### config.mk
export PLATFORM = asap7
export DESIGN_NAME = kernel_seq_ctrl_flat
export DESIGN_NICKNAME = d
export VERILOG_FILES = /design/src/rtl/kernel_pkg.sv /design/src/rtl/kernel_seq_ctrl_if.sv /design/src/rtl/kernel_mac.sv /design/src/rtl/kernel_seq_ctrl.sv /design/src/flat_wrapper.sv
export SDC_FILE = /design/constraint.sdc
export NUM_CORES = 1
export LEC_CHECK = 0
export ABC_AREA = 1
export BUFFER_PORTS_ARGS = -buffer_cell BUFx2_ASAP7_75t_R
export CAP_MARGIN = 10
export CORE_MARGIN = 1.5
export CORE_UTILIZATION = 60
export CORNER = BC
export DETAILED_ROUTE_END_ITERATION = 10
export PLACE_DENSITY = 0.94
export SYNTH_ARGS = -nofsm -noshare
export SYNTH_HDL_FRONTEND = slang
export SYNTH_HIERARCHICAL = 1
export SYNTH_MINIMUM_KEEP_SIZE = 0
export SYNTH_SLANG_ARGS = --single-unit
### constraint.sdc
# times in ps, capacitances in fF
create_clock -name clk -period 500 [get_ports clk]
set_input_delay 100 -clock clk [delete_from_list [all_inputs] [get_ports clk]]
set_output_delay 100 -clock clk [all_outputs]
set_load 1 [all_outputs]
### src/rtl/kernel_pkg.sv
// Shared definitions for the kernel sequencer: select codes, FSM states and tap counts.
// KSEQ_CENTER_TAP_EN extends the window with a ninth (centre) tap.
package kernel_pkg;

    localparam logic [3:0] SEL_NONE = 4'd0;
    localparam logic [3:0] SEL_TL   = 4'd1;
    localparam logic [3:0] SEL_TR   = 4'd2;
    localparam logic [3:0] SEL_BL   = 4'd3;
    localparam logic [3:0] SEL_BR   = 4'd4;
    localparam logic [3:0] SEL_R    = 4'd5;
    localparam logic [3:0] SEL_L    = 4'd6;
    localparam logic [3:0] SEL_T    = 4'd7;
    localparam logic [3:0] SEL_B    = 4'd8;
    localparam logic [3:0] SEL_C    = 4'd9;

    localparam int TAPS_EDGE   = 8;
    localparam int TAPS_CENTER = 9;

`ifdef KSEQ_CENTER_TAP_EN
    localparam int TAP_COUNT = TAPS_CENTER;
`else
    localparam int TAP_COUNT = TAPS_EDGE;
`endif

    localparam logic [3:0] LAST_SEL = (TAP_COUNT == TAPS_CENTER) ? SEL_C : SEL_B;

    typedef enum logic [1:0] {
        IDLE,
        STEP,
        DONE
    } state_t;

    // Walk order of the neighbour taps; anything off the list falls back to SEL_NONE.
    function automatic logic [3:0] next_tap(input logic [3:0] sel);
        logic [3:0] nxt;
        case (sel)
            SEL_TL:  nxt = SEL_TR;
            SEL_TR:  nxt = SEL_BL;
            SEL_BL:  nxt = SEL_BR;
            SEL_BR:  nxt = SEL_R;
            SEL_R:   nxt = SEL_L;
            SEL_L:   nxt = SEL_T;
            SEL_T:   nxt = SEL_B;
            SEL_B:   nxt = SEL_C;
            default: nxt = SEL_NONE;
        endcase
        return nxt;
    endfunction

endpackage

### src/rtl/kernel_seq_ctrl_if.sv
// Handshake bundle between the kernel sequencer, its weight mux and the pixel source.
// KSEQ_CENTER_TAP_EN adds the centre weight c_w.
interface kernel_seq_ctrl_if #(
    parameter int PIX_W = 8,
    parameter int W_W   = 4,
    parameter int ACC_W = 16
);

    logic             start;
    logic             busy;
    logic [3:0]       select;
    logic [W_W-1:0]   k_w;
    logic             pix_req;
    logic             pix_valid;
    logic [PIX_W-1:0] pix_in;
    logic [ACC_W-1:0] result;
    logic             result_valid;

`ifdef KSEQ_CENTER_TAP_EN
    logic [W_W-1:0]   c_w;

    modport master (
        output start, k_w, pix_valid, pix_in, c_w,
        input  busy, select, pix_req, result, result_valid
    );

    modport slave (
        input  start, k_w, pix_valid, pix_in, c_w,
        output busy, select, pix_req, result, result_valid
    );
`else
    modport master (
        output start, k_w, pix_valid, pix_in,
        input  busy, select, pix_req, result, result_valid
    );

    modport slave (
        input  start, k_w, pix_valid, pix_in,
        output busy, select, pix_req, result, result_valid
    );
`endif

endinterface

### src/rtl/kernel_mac.sv
// Unsigned multiply-accumulate: acc clears on 'clear' and adds a*b on 'enable'.
module kernel_mac #(
    parameter int A_W   = 8,
    parameter int B_W   = 4,
    parameter int ACC_W = 16
) (
    input  logic             clk,
    input  logic             rst,
    input  logic             clear,
    input  logic             enable,
    input  logic [A_W-1:0]   a,
    input  logic [B_W-1:0]   b,
    output logic [ACC_W-1:0] acc
);

    logic [A_W+B_W-1:0] prod;

    always_comb begin
        prod = {{B_W{1'b0}}, a} * {{A_W{1'b0}}, b};
    end

    // The full product is zero-extended; ACC_W leaves headroom for every tap summed.
    always_ff @(posedge clk) begin
        if (rst) begin
            acc <= '0;
        end else if (clear) begin
            acc <= '0;
        end else if (enable) begin
            acc <= acc + ACC_W'(prod);
        end
    end

endmodule

### src/rtl/kernel_seq_ctrl.sv
// Steps the weight mux through the neighbour taps, accumulating k_w*pixel per handshake beat.
// KSEQ_CENTER_TAP_EN appends a centre tap weighted by c_w.
module kernel_seq_ctrl
    import kernel_pkg::*;
#(
    parameter int PIX_W = 8,
    parameter int W_W   = 4,
    parameter int ACC_W = 16
) (
    input logic              clk,
    input logic              rst,
    kernel_seq_ctrl_if.slave bus
);

    state_t           state;
    state_t           state_next;
    logic [3:0]       tap_idx;
    logic [ACC_W-1:0] acc;
    logic [ACC_W-1:0] result_q;
    logic [W_W-1:0]   weight;
    logic             accept;
    logic             beat;

    always_comb begin
        accept = (state == IDLE) && bus.start;
        beat   = (state == STEP) && bus.pix_valid;
    end

    always_ff @(posedge clk) begin
        if (rst) begin
            state <= IDLE;
        end else begin
            state <= state_next;
        end
    end

    always_comb begin
        state_next = state;
        case (state)
            IDLE:    if (bus.start) state_next = STEP;
            STEP:    if (bus.pix_valid && (tap_idx == LAST_SEL)) state_next = DONE;
            DONE:    state_next = IDLE;
            default: state_next = IDLE;
        endcase
    end

    // Result is visible during DONE straight from the accumulator, then held in result_q.
    always_comb begin
        bus.busy         = (state != IDLE);
        bus.pix_req      = (state == STEP);
        bus.select       = (state == STEP) ? tap_idx : SEL_NONE;
        bus.result_valid = (state == DONE);
        bus.result       = (state == DONE) ? acc : result_q;
    end

    always_ff @(posedge clk) begin
        if (rst) begin
            tap_idx  <= SEL_NONE;
            result_q <= '0;
        end else begin
            if (accept) begin
                tap_idx <= SEL_TL;
            end else if (beat) begin
                tap_idx <= next_tap(tap_idx);
            end else if (state == DONE) begin
                tap_idx <= SEL_NONE;
            end
            if (state == DONE) begin
                result_q <= acc;
            end
        end
    end

`ifdef KSEQ_CENTER_TAP_EN
    always_comb begin
        weight = (tap_idx == SEL_C) ? bus.c_w : bus.k_w;
    end
`else
    always_comb begin
        weight = bus.k_w;
    end
`endif

    kernel_mac #(
        .A_W   (PIX_W),
        .B_W   (W_W),
        .ACC_W (ACC_W)
    ) u_mac (
        .clk    (clk),
        .rst    (rst),
        .clear  (accept),
        .enable (beat),
        .a      (bus.pix_in),
        .b      (weight),
        .acc    (acc)
    );

endmodule
### src/flat_wrapper.sv
// flat-port wrapper written by rule: the top's interface ports become plain ports
module kernel_seq_ctrl_flat import kernel_pkg::*;
#(
    parameter int PIX_W = 8,
    parameter int W_W   = 4,
    parameter int ACC_W = 16
)
  (clk, rst, bus_start, bus_k_w, bus_pix_valid, bus_pix_in, bus_busy, bus_select, bus_pix_req, bus_result, bus_result_valid);
  kernel_seq_ctrl_if #(.PIX_W(PIX_W), .W_W(W_W), .ACC_W(ACC_W)) bus_i ();
  input logic clk;
  input logic rst;
  input wire logic [$bits(bus_i.start)-1:0] bus_start;
  input wire logic [$bits(bus_i.k_w)-1:0] bus_k_w;
  input wire logic [$bits(bus_i.pix_valid)-1:0] bus_pix_valid;
  input wire logic [$bits(bus_i.pix_in)-1:0] bus_pix_in;
  output wire logic [$bits(bus_i.busy)-1:0] bus_busy;
  output wire logic [$bits(bus_i.select)-1:0] bus_select;
  output wire logic [$bits(bus_i.pix_req)-1:0] bus_pix_req;
  output wire logic [$bits(bus_i.result)-1:0] bus_result;
  output wire logic [$bits(bus_i.result_valid)-1:0] bus_result_valid;
  assign bus_i.start = bus_start;
  assign bus_i.k_w = bus_k_w;
  assign bus_i.pix_valid = bus_pix_valid;
  assign bus_i.pix_in = bus_pix_in;
  assign bus_busy = bus_i.busy;
  assign bus_select = bus_i.select;
  assign bus_pix_req = bus_i.pix_req;
  assign bus_result = bus_i.result;
  assign bus_result_valid = bus_i.result_valid;
  kernel_seq_ctrl #(.PIX_W(PIX_W), .W_W(W_W), .ACC_W(ACC_W)) u_core (.clk(clk), .rst(rst), .bus(bus_i));
endmodule
# Yosys cells after proc, flatten, opt, wreduce, memory -nomap -nowiden
# Memory sizes are Yosys's and may differ from the RTL's.
# Cells that the tools add are included.
[totals]
reg_bits = 38
mem_bits_ro = 64
output_inout_bits = 23
word_cells = 30
mem_count = 1
[memory_table]
columns = ["memory", "depth", "word_bits", "read_ports", "rd_ports_with_merged_regs", "write_ports", "line", "text"]
rows = [
  ["(name not given)", 16, 4, 1, 0, 0, "kernel_pkg.sv:36", "case (sel)"],
]
[op_classes]
n_addsub = 1
n_mul = 1
eq_ne = 5
n_mux = 8
n_reduce_logical = 9
[op_table]
columns = ["op", "count"]
rows = [
  ["16-bit by 12-bit adder with 16-bit output", 1],
  ["16-bit 2-to-1 mux", 1],
  ["8-bit by 4-bit multiplier with 12-bit output", 1],
  ["4-bit 2-to-1 mux", 3],
  ["4-bit equality test, second input constant", 1],
  ["2-bit 2-to-1 mux", 2],
  ["2-bit one-hot mux with 2 select lines", 1],
  ["2-bit nonzero test", 2],
  ["1-bit logical AND", 3],
  ["3-bit nonzero test", 1],
  ["2-bit by 1-bit equality test with 1-bit output, second input constant", 1],
  ["2-bit equality test, second input constant", 1],
  ["2-bit logical NOT", 1],
  ["2-bit by 1-bit inequality test with 1-bit output, second input constant", 1],
  ["2-bit inequality test, second input constant", 1],
  ["2-bit AND reduction", 1],
  ["2-bit OR reduction", 1],
  ["1-bit 2-to-1 mux", 1],
]

# Longest topological paths before layout
# Gate-level depths: netlist (run 1).
[logic_depth]
ltp_word = 4
ltp_mapped = 19

# Cells and area by module
# The synthesis (run 1) kept the hierarchy.
[by_module_without_submodules]
columns = ["module", "instances", "cells_each", "area_per_inst_um2", "seq_area_each_um2"]
rows = [
  ["kernel_mac", 1, 265, 30.880, 4.666],
  ["kernel_seq_ctrl", 1, 125, 16.709, 6.415],
]

# Worst setup path before layout (run 1)
# Ideal clock, no wire load.
[synth_path]
kind = "input -> register"
startpoint = "input bus_k_w[2]"
endpoint = "register u_core.u_mac.acc[13]"
arrival_time_ps = 409.5
required_time_ps = 484.6
setup_slack_ps = 75.1
path_stages = 19
path_cell_list = "BUFx6f -> AND2x2 -> XOR2x2 -> XOR2x2 -> FAx1 -> INVx1 -> FAx1 -> INVx1 -> FAx1 -> INVx1 -> FAx1 -> INVx1 -> NAND2x1 -> AOI21x1 -> AOI21x1 -> OAI21x1 -> NAND2x1 -> AND2x4 -> NOR2x2"
[synth_between]
elab_chain_cells = 2
[synth_rtl]
columns = ["element", "line", "text"]
rows = [
  ["start: declaration", "flat_wrapper.sv:13", "input wire logic [$bits(bus_i.k_w)-1:0] bus_k_w;"],
  ["8-bit by 4-bit multiplier with 12-bit output", "kernel_mac.sv:19", "prod = {{B_W{1'b0}}, a} * {{A_W{1'b0}}, b};"],
  ["16-bit by 12-bit adder with 16-bit output", "kernel_mac.sv:29", "acc <= acc + ACC_W'(prod);"],
  ["end signal: assignment", "kernel_mac.sv:29", ""],
  ["end: declaration", "kernel_mac.sv:13", "output logic [ACC_W-1:0] acc"],
]
# Every way passes these cells.
# A chain may end at the register's enable or synchronous reset.

# Final worst setup path (run 1)
# Same ends and word-level chain as after synthesis.

==> results.json, run 1 <==
{
  "dr.pass1.iters": 4,
  "dr_wl_m3_um": 342,
  "synthCells": 390,
  "peakVddDrop_v": 0.00186,
  "dieWidth_um": 11.9,
  "regArea_um2": 11.1,
  "fin_crit_sh_pct": 81.9,
  "port_buffers": 38,
  "fp.coreArea_um2": 76.5,
  "grt_max_degree": 35,
  "ant_nets": 0,
  "synth_nets": 426,
  "drive_above_1_share_pct": 43.4,
  "cts_tree": "done",
  "hold_violations": 0,
  "rsz0062_at_grt": "no",
  "leakagePower_uw": 0.0370,
  "hold_start": "u_core/u_mac/acc[15]",
  "worst-path-buf-inv": 5,
  "ys_seq_area_share_pct": 23.3,
  "reg2reg_from": "u_core/u_mac/acc[2]",
  "die_y_um": 11.9,
  "startpoint": "bus_k_w[2]",
  "wl_m4_um": 42,
  "io_pins": 39,
  "drv_slew": 0,
  "ys_types": 31,
  "worstSkewPairLatency_ps": 41,
  "max_stage_delay_ps": 28,
  "crit_required_ps": 530,
  "max_cap_viol_count": 0,
  "cts_resized": 0,
  "wl_per_cell_um": 1.41,
  "grt_usage_pct": 6.39,
  "holdBufCountCts": 0,
  "crit_arrival_ps": 440,
  "max_clock_freq_mhz": 2440,
  "gp_congestion": 0.520,
  "syn_area_per_cell_um2": 0.122,
  "slowest_stage": "FAx1",
  "vias": 2874,
  "drt-m2-wl_um": 284,
  "outcome": "finished clean",
  "synth_area_um2": 47.6,
  "root_buffer": "BUFx2",
  "routed_wl_um": 686,
  "hold_path.class": "register to register",
  "cts_setup_buffers": 0,
  "clk_pin_slew_ps": 27,
  "drc": 0,
  "tightest_slew_ps": 112,
  "nets": 457,
  "path_cells": "BUFx2, AND2x2, XOR2x2, XOR2x2, FAx1, INVx1, FAx1, INVx1, FAx1, INVx1, FAx1, INVx1, NAND2x1, AOI21x1, AOI21x1, OAI21x1, NAND2x1, OAI21x1, NOR2x2",
  "slew_headroom_pct": 65.0,
  "drtIter0Drc": 48,
  "cp_max_fo": 10,
  "vias_per_cell": 5.91,
  "cpLargestDelayFamily": "adder cells",
  "htreeDepth": 2,
  "ys_ff_latch": 38,
  "cts_buffers": 5,
  "row_count": 32,
  "startpoint_type": "input pin",
  "fin_tns_setup_ps": 0,
  "fillers": 368,
  "cts_max_path_buffers": 2,
  "initial_core_util_pct": 62.2,
  "antennaDiodeCount": 0,
  "setup_viol": 0,
  "grt_pass1_wl_um": 1220,
  "clock_skew_ps": 3.99,
  "syn_to_final_growth_pct": 7.45,
  "hold_slack_ps": 51.1,
  "multiInputGateArea_um2": 32.1,
  "critical_path_class": "input pin to register",
  "worst_setup_path_end_kind": "register",
  "die-area_um2": 142,
  "fin_crit_ps": 410,
  "hpwlAfterDp_um": 600,
  "grt_overflow": 0,
  "power_density_mw_per_mm2": 6330,
  "yosys_warnings": 34,
  "grt_pass1_vias": 2889,
  "cts_sinks": 38
}
==> power breakdown <==
part	total [uW]	internal, uW	switching, uW
Clock	59.6	17.6	42.0
Combinational	145	69.1	76.2
Sequential	119	117	1.85
Total	324	204	120
==> logic make-up after synthesis <==
family	count (synthesis)	share of synthesized area [%]
compound gates	80	18.0
xor+xnor	27	9.13
fa+ha+maj	21	8.85
buf+inv	73	9.31
flops	38	23.3
simple gates	151	31.4
==> synthesized netlist by cell type, drive strengths merged <==
| cell | instances | share of area (%) |
|---|---|---|
| NAND2 | 36 | 7.1 |
| AO32 | 2 | 0.49 |
| NOR2 | 45 | 9.1 |
| AND3 | 7 | 1.3 |
| AND2 | 58 | 12 |
| OA211 | 3 | 0.74 |
| OR2 | 1 | 0.18 |
| OA21 | 21 | 4.5 |
| FA | 20 | 8.6 |
| DFFHQN | 38 | 23 |
| XNOR2 | 3 | 1.0 |
| OAI21 | 13 | 3.2 |
| MAJ | 1 | 0.28 |
| AO21 | 22 | 4.4 |
| NAND3 | 2 | 0.67 |
| NOR3 | 2 | 0.67 |
| XOR2 | 24 | 8.1 |
| INV | 59 | 5.7 |
| AOI21 | 19 | 4.7 |
| BUF | 14 | 3.6 |
==> worst paths after layout <==
path,slack [ps],cells past startpoint,to
worst max-delay path,90,19,u_core/u_mac/acc[13]
worst min-delay path,51,2,u_core/u_mac/acc[15]
worst max register to register,219,15,u_core/u_mac/acc[13]
worst min register to register,51,2,u_core/u_mac/acc[15]
==> layer usage <==
layer | part of all wire [%] | track usage [%]
M2 | 41 | 14.7
M3 | 50 | 13.2
M4 | 6.1 | 1.29
M5 | 2.5 | 1.60
M6 | 0 | 0
M7 | 0 | 0
==> through the flow <==
step | power [uW] | setup WS, ps | cells | cell area, um2 | util (%)
global route | 335 | 76.3 | 486 | 51.1 | 66.8
CTS | 325 | 90.0 | 486 | 51.1 | 66.8
detailed placement | 269 | 44.3 | 478 | 50.5 | 66.0
finish | 324 | 90.4 | 486 | 51.1 | 66.8
global placement | 267 | 52.1 | 478 | 50.5 | 66.0
floorplan | 259 | 75.1 | 390 | 47.6 | -
==> area by class of cell <==
type	count	area share (%)
multi-input combinational	279	62.7
sequential	38	21.7
timing repair buffer	38	5.42
inverter	59	5.33
tap	64	3.65
clock buffer	5	0.713
clock inverter	3	0.485
==> registers in the layout, summed over array words and instances (netlist names) <==
name / count
u_core/u_mac/acc: 16
u_core/tap_idx: 4
u_core/result_q: 16
u_core/state: 2
==> worst min-delay path: stages, from the launching register on <==
cell and delay [ps]:
DFFHQNx1 44, OAI21x1 14, NOR2x2 7
==> layout by cell type, fill, tap and decap left out, types with 12 or more instances in the layout <==
cell,instances
INVx1,55
AND2x2,44
BUFx2,43
NOR2x1,38
DFFHQNx1,38
NAND2x1,32
XOR2x2,23
OA21x2,21
FAx1,20
AOI21x1,19
AND2x4,14
OAI21x1,13
AO21x2,12
Note: power is estimated with default switching activity, not from simulation.
==> run 2: changes to the inputs <==
- clock period: 500 -> 420 ps (I/O delays scaled with it)
==> run 2 against run 1 <==
  * Clock power up 120%
  * Via count up 4.0%
  * Sequential share of layout area down 0.61 points
  * Clock skew about the same
  * Die area unchanged
  * Cell count up 1.9%
  * Non-clock buffer count up 9
  * Total power up 39%
  * Utilization up 1.9 points
  * Worst hold slack worse by 0.079 ps
  * First-iteration DRC count up 56%
  * Largest power group unchanged
==> results.json, run 2 (synthesis gave the netlist of run 1 again) <==
{
  "leakagePower_uw": 0.0385,
  "slew_headroom_pct": 65.5,
  "switching_share_pct": 32.2,
  "reg2reg_from": "u_core/u_mac/acc[2]",
  "hold_path.class": "register to register",
  "crit_required_ps": 450,
  "fin_crit_sh_pct": 91.6,
  "final_cell_mix": "INVx1, AND2x2, BUFx2, NOR2x1, DFFHQNx1",
  "p_sw_uw": 145,
  "cts_resized": 0,
  "grt_max_degree": 35,
  "worstSkewPairLatency_ps": 40,
  "syn_to_final_growth_pct": 10.6,
  "vias_per_cell": 6.04,
  "initial_core_util_pct": 62.2,
  "crit_arrival_ps": 415,
  "vias": 2988,
  "grt_pass1_vias": 3003,
  "row_count": 32,
  "clock_power_share_pct": 29.0,
  "rr_endpoint": "u_core/u_mac/acc[15]",
  "layout.cell_area.non_filler_um2": 52.6,
  "grt_pass1_wl_um": 1290,
  "startpoint_type": "input pin",
  "drive_above_1_share_pct": 44.5,
  "fillers": 391,
  "max_clock_freq_mhz": 2600,
  "fp.coreArea_um2": 76.5,
  "die_y_um": 11.9,
  "hold_end": "u_core/u_mac/acc[15]",
  "grt_overflow": 0,
  "critical_path_class": "input pin to register",
  "reg2reg_depth": 15,
  "drv_slew": 0,
  "dr_wl_m3_um": 379,
  "hold_start": "u_core/u_mac/acc[15]",
  "io_pins": 39,
  "p_seq_share_pct": 31.4,
  "worst_setup_path_end_kind": "register",
  "clock_skew_ps": 3.98,
  "top_regs": "u_core/result_q: 16 flops, u_core/u_mac/acc: 16 flops, u_core/tap_idx: 4 flops",
  "wl_per_cell_um": 1.46,
  "setup_viol": 0,
  "max_cap_viol_count": 0,
  "drtIter0Drc": 75,
  "rsz0062_at_grt": "no",
  "port_buffers": 38,
  "dieWidth_um": 11.9,
  "power_density_mw_per_mm2": 8570,
  "grt_usage_pct": 6.77,
  "fin_crit_ps": 385,
  "fin_util_pct": 68.8,
  "antennaDiodeCount": 0,
  "outcome": "finished clean",
  "drc": 0,
  "fin_tns_setup_ps": 0,
  "placed_area_um2": 51.3,
  "hold_violations": 0,
  "cts_max_path_buffers": 2,
  "gp_congestion": 0.518,
  "dr.pass1.iters": 3,
  "wl_m4_um": 47,
  "cts_setup_buffers": 0,
  "root_buffer": "BUFx2",
  "intPower_uw": 306,
  "hpwlAfterDp_um": 627,
  "top_layer": "M5",
  "holdBufCountCts": 0,
  "cts_buffers": 5,
  "die-area_um2": 142,
  "drt-m2-wl_um": 278,
  "cts_sinks": 38,
  "peakVddDrop_v": 0.00246,
  "tightest_slew_ps": 110,
  "min_path_cells": 2,
  "htreeDepth": 2,
  "ant_nets": 0,
  "cts_tree": "done",
  "routed_wl_um": 724,
  "nets": 466,
  "r2r_slack_ps": 143,
  "cp_max_fo": 7,
  "layout_commonest_cell": "INVx1",
  "p_comb_share_pct": 39.6,
  "clk_pin_slew_ps": 27
}
==> run 2: worst max-delay path by stage <==
stage	from	end	slack [ps]	cells after the start
6_report	bus_pix_in[0]	u_core/u_mac/acc[15]	35	19
5_1_grt	bus_pix_in[0]	u_core/u_mac/acc[13]	19	19
4_1_cts	bus_k_w[2]	u_core/u_mac/acc[15]	36	19
3_5_place_dp	bus_k_w[2]	u_core/u_mac/acc[15]	-10	19
3_3_place_gp	bus_k_w[2]	u_core/u_mac/acc[13]	-0.6	19
2_1_floorplan	bus_k_w[2]	u_core/u_mac/acc[13]	11	19
==> run 2: critical path, stage by stage <==
cell and delay [ps]:
BUFx2 18, AND2x2 18, XOR2x2 25, XOR2x2 25, FAx1 28, INVx1 13, FAx1 31, INVx1 16
FAx1 17, INVx1 16, FAx1 15, INVx1 13, NAND2x1 8, AOI21x1 15, AOI21x1 15, OAI21x1 17
NAND2x1 13, AND2x4 18, NOR2x2 6
==> run 2: final cells by class <==
type,count,area [um2],area share (%)
Clock buffer,7,1.24,2.36
Clock inverter,1,0.0729,0.139
Inverter,59,2.73,5.18
Multi-Input combinational cell,279,32.1,61.0
Sequential cell,38,11.1,21.1
Tap cell,64,1.87,3.55
Timing Repair Buffer,47,3.56,6.76
==> run 2: power by group through the flow <==
stage / registers [uW] / clock network (uW) / logic (uW)
4_1_cts: 141 / 132 / 179
5_1_grt: 142 / 135 / 187
6_report: 141 / 131 / 179
3_5_place_dp: 147 / 0 / 179
2_1_floorplan: 147 / 0 / 162
3_3_place_gp: 147 / 0 / 176
==> run 2: per-stage QoR <==
stage               power, uW  hold slack, ps  instances  setup slack, ps
floorplan                 309            46.5        390             11.1
global placement          323            48.7        487           -0.637
detailed placement        326            49.9        487            -10.2
CTS                       452            51.0        495             35.6
global route              464            52.4        495             19.3
finish                    451            51.0        495             35.3
==> run 2: metal layers <==
metal,GRT usage (%),vias up
M1,-,1234
M2,14.5,1622
M3,15.0,114
M4,1.47,18
M5,1.54,0
M6,0,0
M7,0,-
==> run 3: changes to the inputs <==
--- a/config.mk
+++ b/config.mk
@@ -9,5 +9,4 @@
 export BUFFER_PORTS_ARGS = -buffer_cell BUFx2_ASAP7_75t_R
 export CAP_MARGIN = 10
-export CORE_MARGIN = 1.5
 export CORE_UTILIZATION = 60
 export CORNER = BC
==> constraint.sdc (replaced) <==
# times in ps, capacitances in fF
create_clock -name clk -period 420 [get_ports clk]
set_input_delay 63 -clock clk [delete_from_list [all_inputs] [get_ports clk]]
set_output_delay 63 -clock clk [all_outputs]
set_load 1 [all_outputs]
==> run 3 against run 2 <==
  * Die area decreased by 16%
  * Worst hold slack got worse by 17 ps
  * Largest power group unchanged
  * Global-route usage rose by 0.86 points
  * Critical path type unchanged
  * Clock-buffer cell count increased by 1
  * Sequential share of layout area increased by 0.28 points
==> results.json, run 3 (synthesis gave the netlist of run 1 again) <==
{
  "drtIter0Drc": 57,
  "vias": 2950,
  "root_buffer": "BUFx2",
  "clock_skew_ps": 3.61,
  "dieWidth_um": 10.9,
  "fin_util_pct": 67.9,
  "syn_to_final_growth_pct": 9.13,
  "max_cap_viol_count": 0,
  "max_clock_freq_mhz": 2630,
  "crit_required_ps": 449,
  "cts_resized": 0,
  "gp_congestion": 0.526,
  "grt_pass1_vias": 2910,
  "stdcell_count": 489,
  "cts_sinks": 38,
  "clk_pin_slew_ps": 26,
  "vias_per_cell": 6.03,
  "fin_tns_setup_ps": 0,
  "outcome": "finished clean",
  "grt_overflow": 0,
  "crit_arrival_ps": 409,
  "hold_violations": 0,
  "cp_max_fo": 6,
  "ant_nets": 0,
  "nets": 460,
  "fin_crit_ps": 380,
  "holdBufCountCts": 0,
  "dr.pass1.iters": 2,
  "cts_max_path_buffers": 2,
  "worstSkewPairLatency_ps": 39,
  "top_regs": "u_core/result_q: 16 flops, u_core/u_mac/acc: 16 flops, u_core/tap_idx: 4 flops",
  "routed_wl_um": 694,
  "tightest_slew_ps": 112,
  "slew_headroom_pct": 65.1,
  "leakagePower_uw": 0.0378,
  "dp.cells": 481,
  "die-area_um2": 119,
  "initial_core_util_pct": 62.2,
  "cts_setup_buffers": 0,
  "htreeDepth": 2,
  "cts_buffers": 5,
  "worst_setup_path_end_kind": "register",
  "layout_commonest_cell": "INVx1",
  "critical_path_class": "input pin to register",
  "peakVddDrop_v": 0.00407,
  "row_count": 32,
  "drive_above_1_share_pct": 43.8,
  "grt_max_degree": 35,
  "hold_path.class": "input pin to register",
  "drc": 0,
  "port_buffers": 38,
  "antennaDiodeCount": 0,
  "fp.coreArea_um2": 76.5,
  "fin_crit_sh_pct": 90.5,
  "final_cell_mix": "INVx1, AND2x2, BUFx2, NOR2x1, DFFHQNx1",
  "cts_tree": "done",
  "grt_pass1_wl_um": 1240,
  "hpwlAfterDp_um": 605,
  "die_y_um": 10.9,
  "fin_ws_ps": 40.1,
  "pre_cts_ws_ps": -2.76,
  "grt_usage_pct": 7.62,
  "drv_slew": 0,
  "io_pins": 39,
  "setup_viol": 0,
  "rsz0062_at_grt": "no",
  "startpoint_type": "input pin",
  "power_density_mw_per_mm2": 8320,
  "wl_per_cell_um": 1.42
}
==> run 3: changes by cell type in the layout (fill, tap and decap cells not counted) <==
cell,previous run,this run
BUFx4f,0,1
INVx3,1,0
BUFx24,2,1
BUFx3,9,3
BUFx12,0,1
==> run 3: worst paths after layout <==
check | endpoint | startpoint | depth (start not counted) | slack, ps
worst max-delay path | u_core/u_mac/acc[13] | bus_k_w[2] | 16 | 40
worst min-delay path | u_core/tap_idx[0] | rst | 2 | 34
worst max register to register | u_core/u_mac/acc[13] | u_core/u_mac/acc[2] | 15 | 133
worst min register to register | u_core/u_mac/acc[15] | u_core/u_mac/acc[15] | 2 | 50
==> run 3: layer usage <==
| layer | track usage, % | wire length (um) | up-vias |
|---|---|---|---|
| M6 | 0 | 0 | 0 |
| M4 | 1.57 | 36 | 15 |
| M7 | 0 | 0 | - |
| M3 | 15.5 | 360 | 124 |
| M5 | 1.94 | 12 | 0 |
| M2 | 17.8 | 285 | 1589 |
| M1 | - | - | 1222 |
==> run 3: power breakdown <==
| part | leakage, uW | switching (uW) | internal, uW |
|---|---|---|---|
| registers | 0.00625 | 2.22 | 139 |
| clock network | 0.000989 | 46.5 | 69.4 |
| logic | 0.0305 | 92.0 | 83.0 |
==> run 3: per-stage QoR <==
step	hold WS [ps]	area, um2	power, uW
6_report	33.6	51.9	432
2_1_floorplan	46.5	47.6	309
3_3_place_gp	48.8	50.8	319
5_1_grt	31.9	51.9	445
4_1_cts	33.0	51.9	433
3_5_place_dp	49.1	50.8	323
==> run 3: critical path, cell delays in order <==
cell and delay, ps:
BUFx2 18, BUFx3 19, AND2x2 16, XOR2x2 25, AO32x1 24, FAx1 31, INVx1 12, FAx1 64
XOR2x2 39, NAND2x1 8, AOI21x1 16, AOI21x1 15, OAI21x1 17, NAND2x1 13, AND2x4 18, NOR2x2 7
==> run 3: layout make-up <==
class / instances / area, um2
multi-input cells: 279 / 32.1
fillers: 378 / 24.6
flip-flops and latches: 38 / 11.1
repair buffers: 41 / 3.03
inverters: 59 / 2.73
well taps: 64 / 1.87
clock buffers: 8 / 1.15
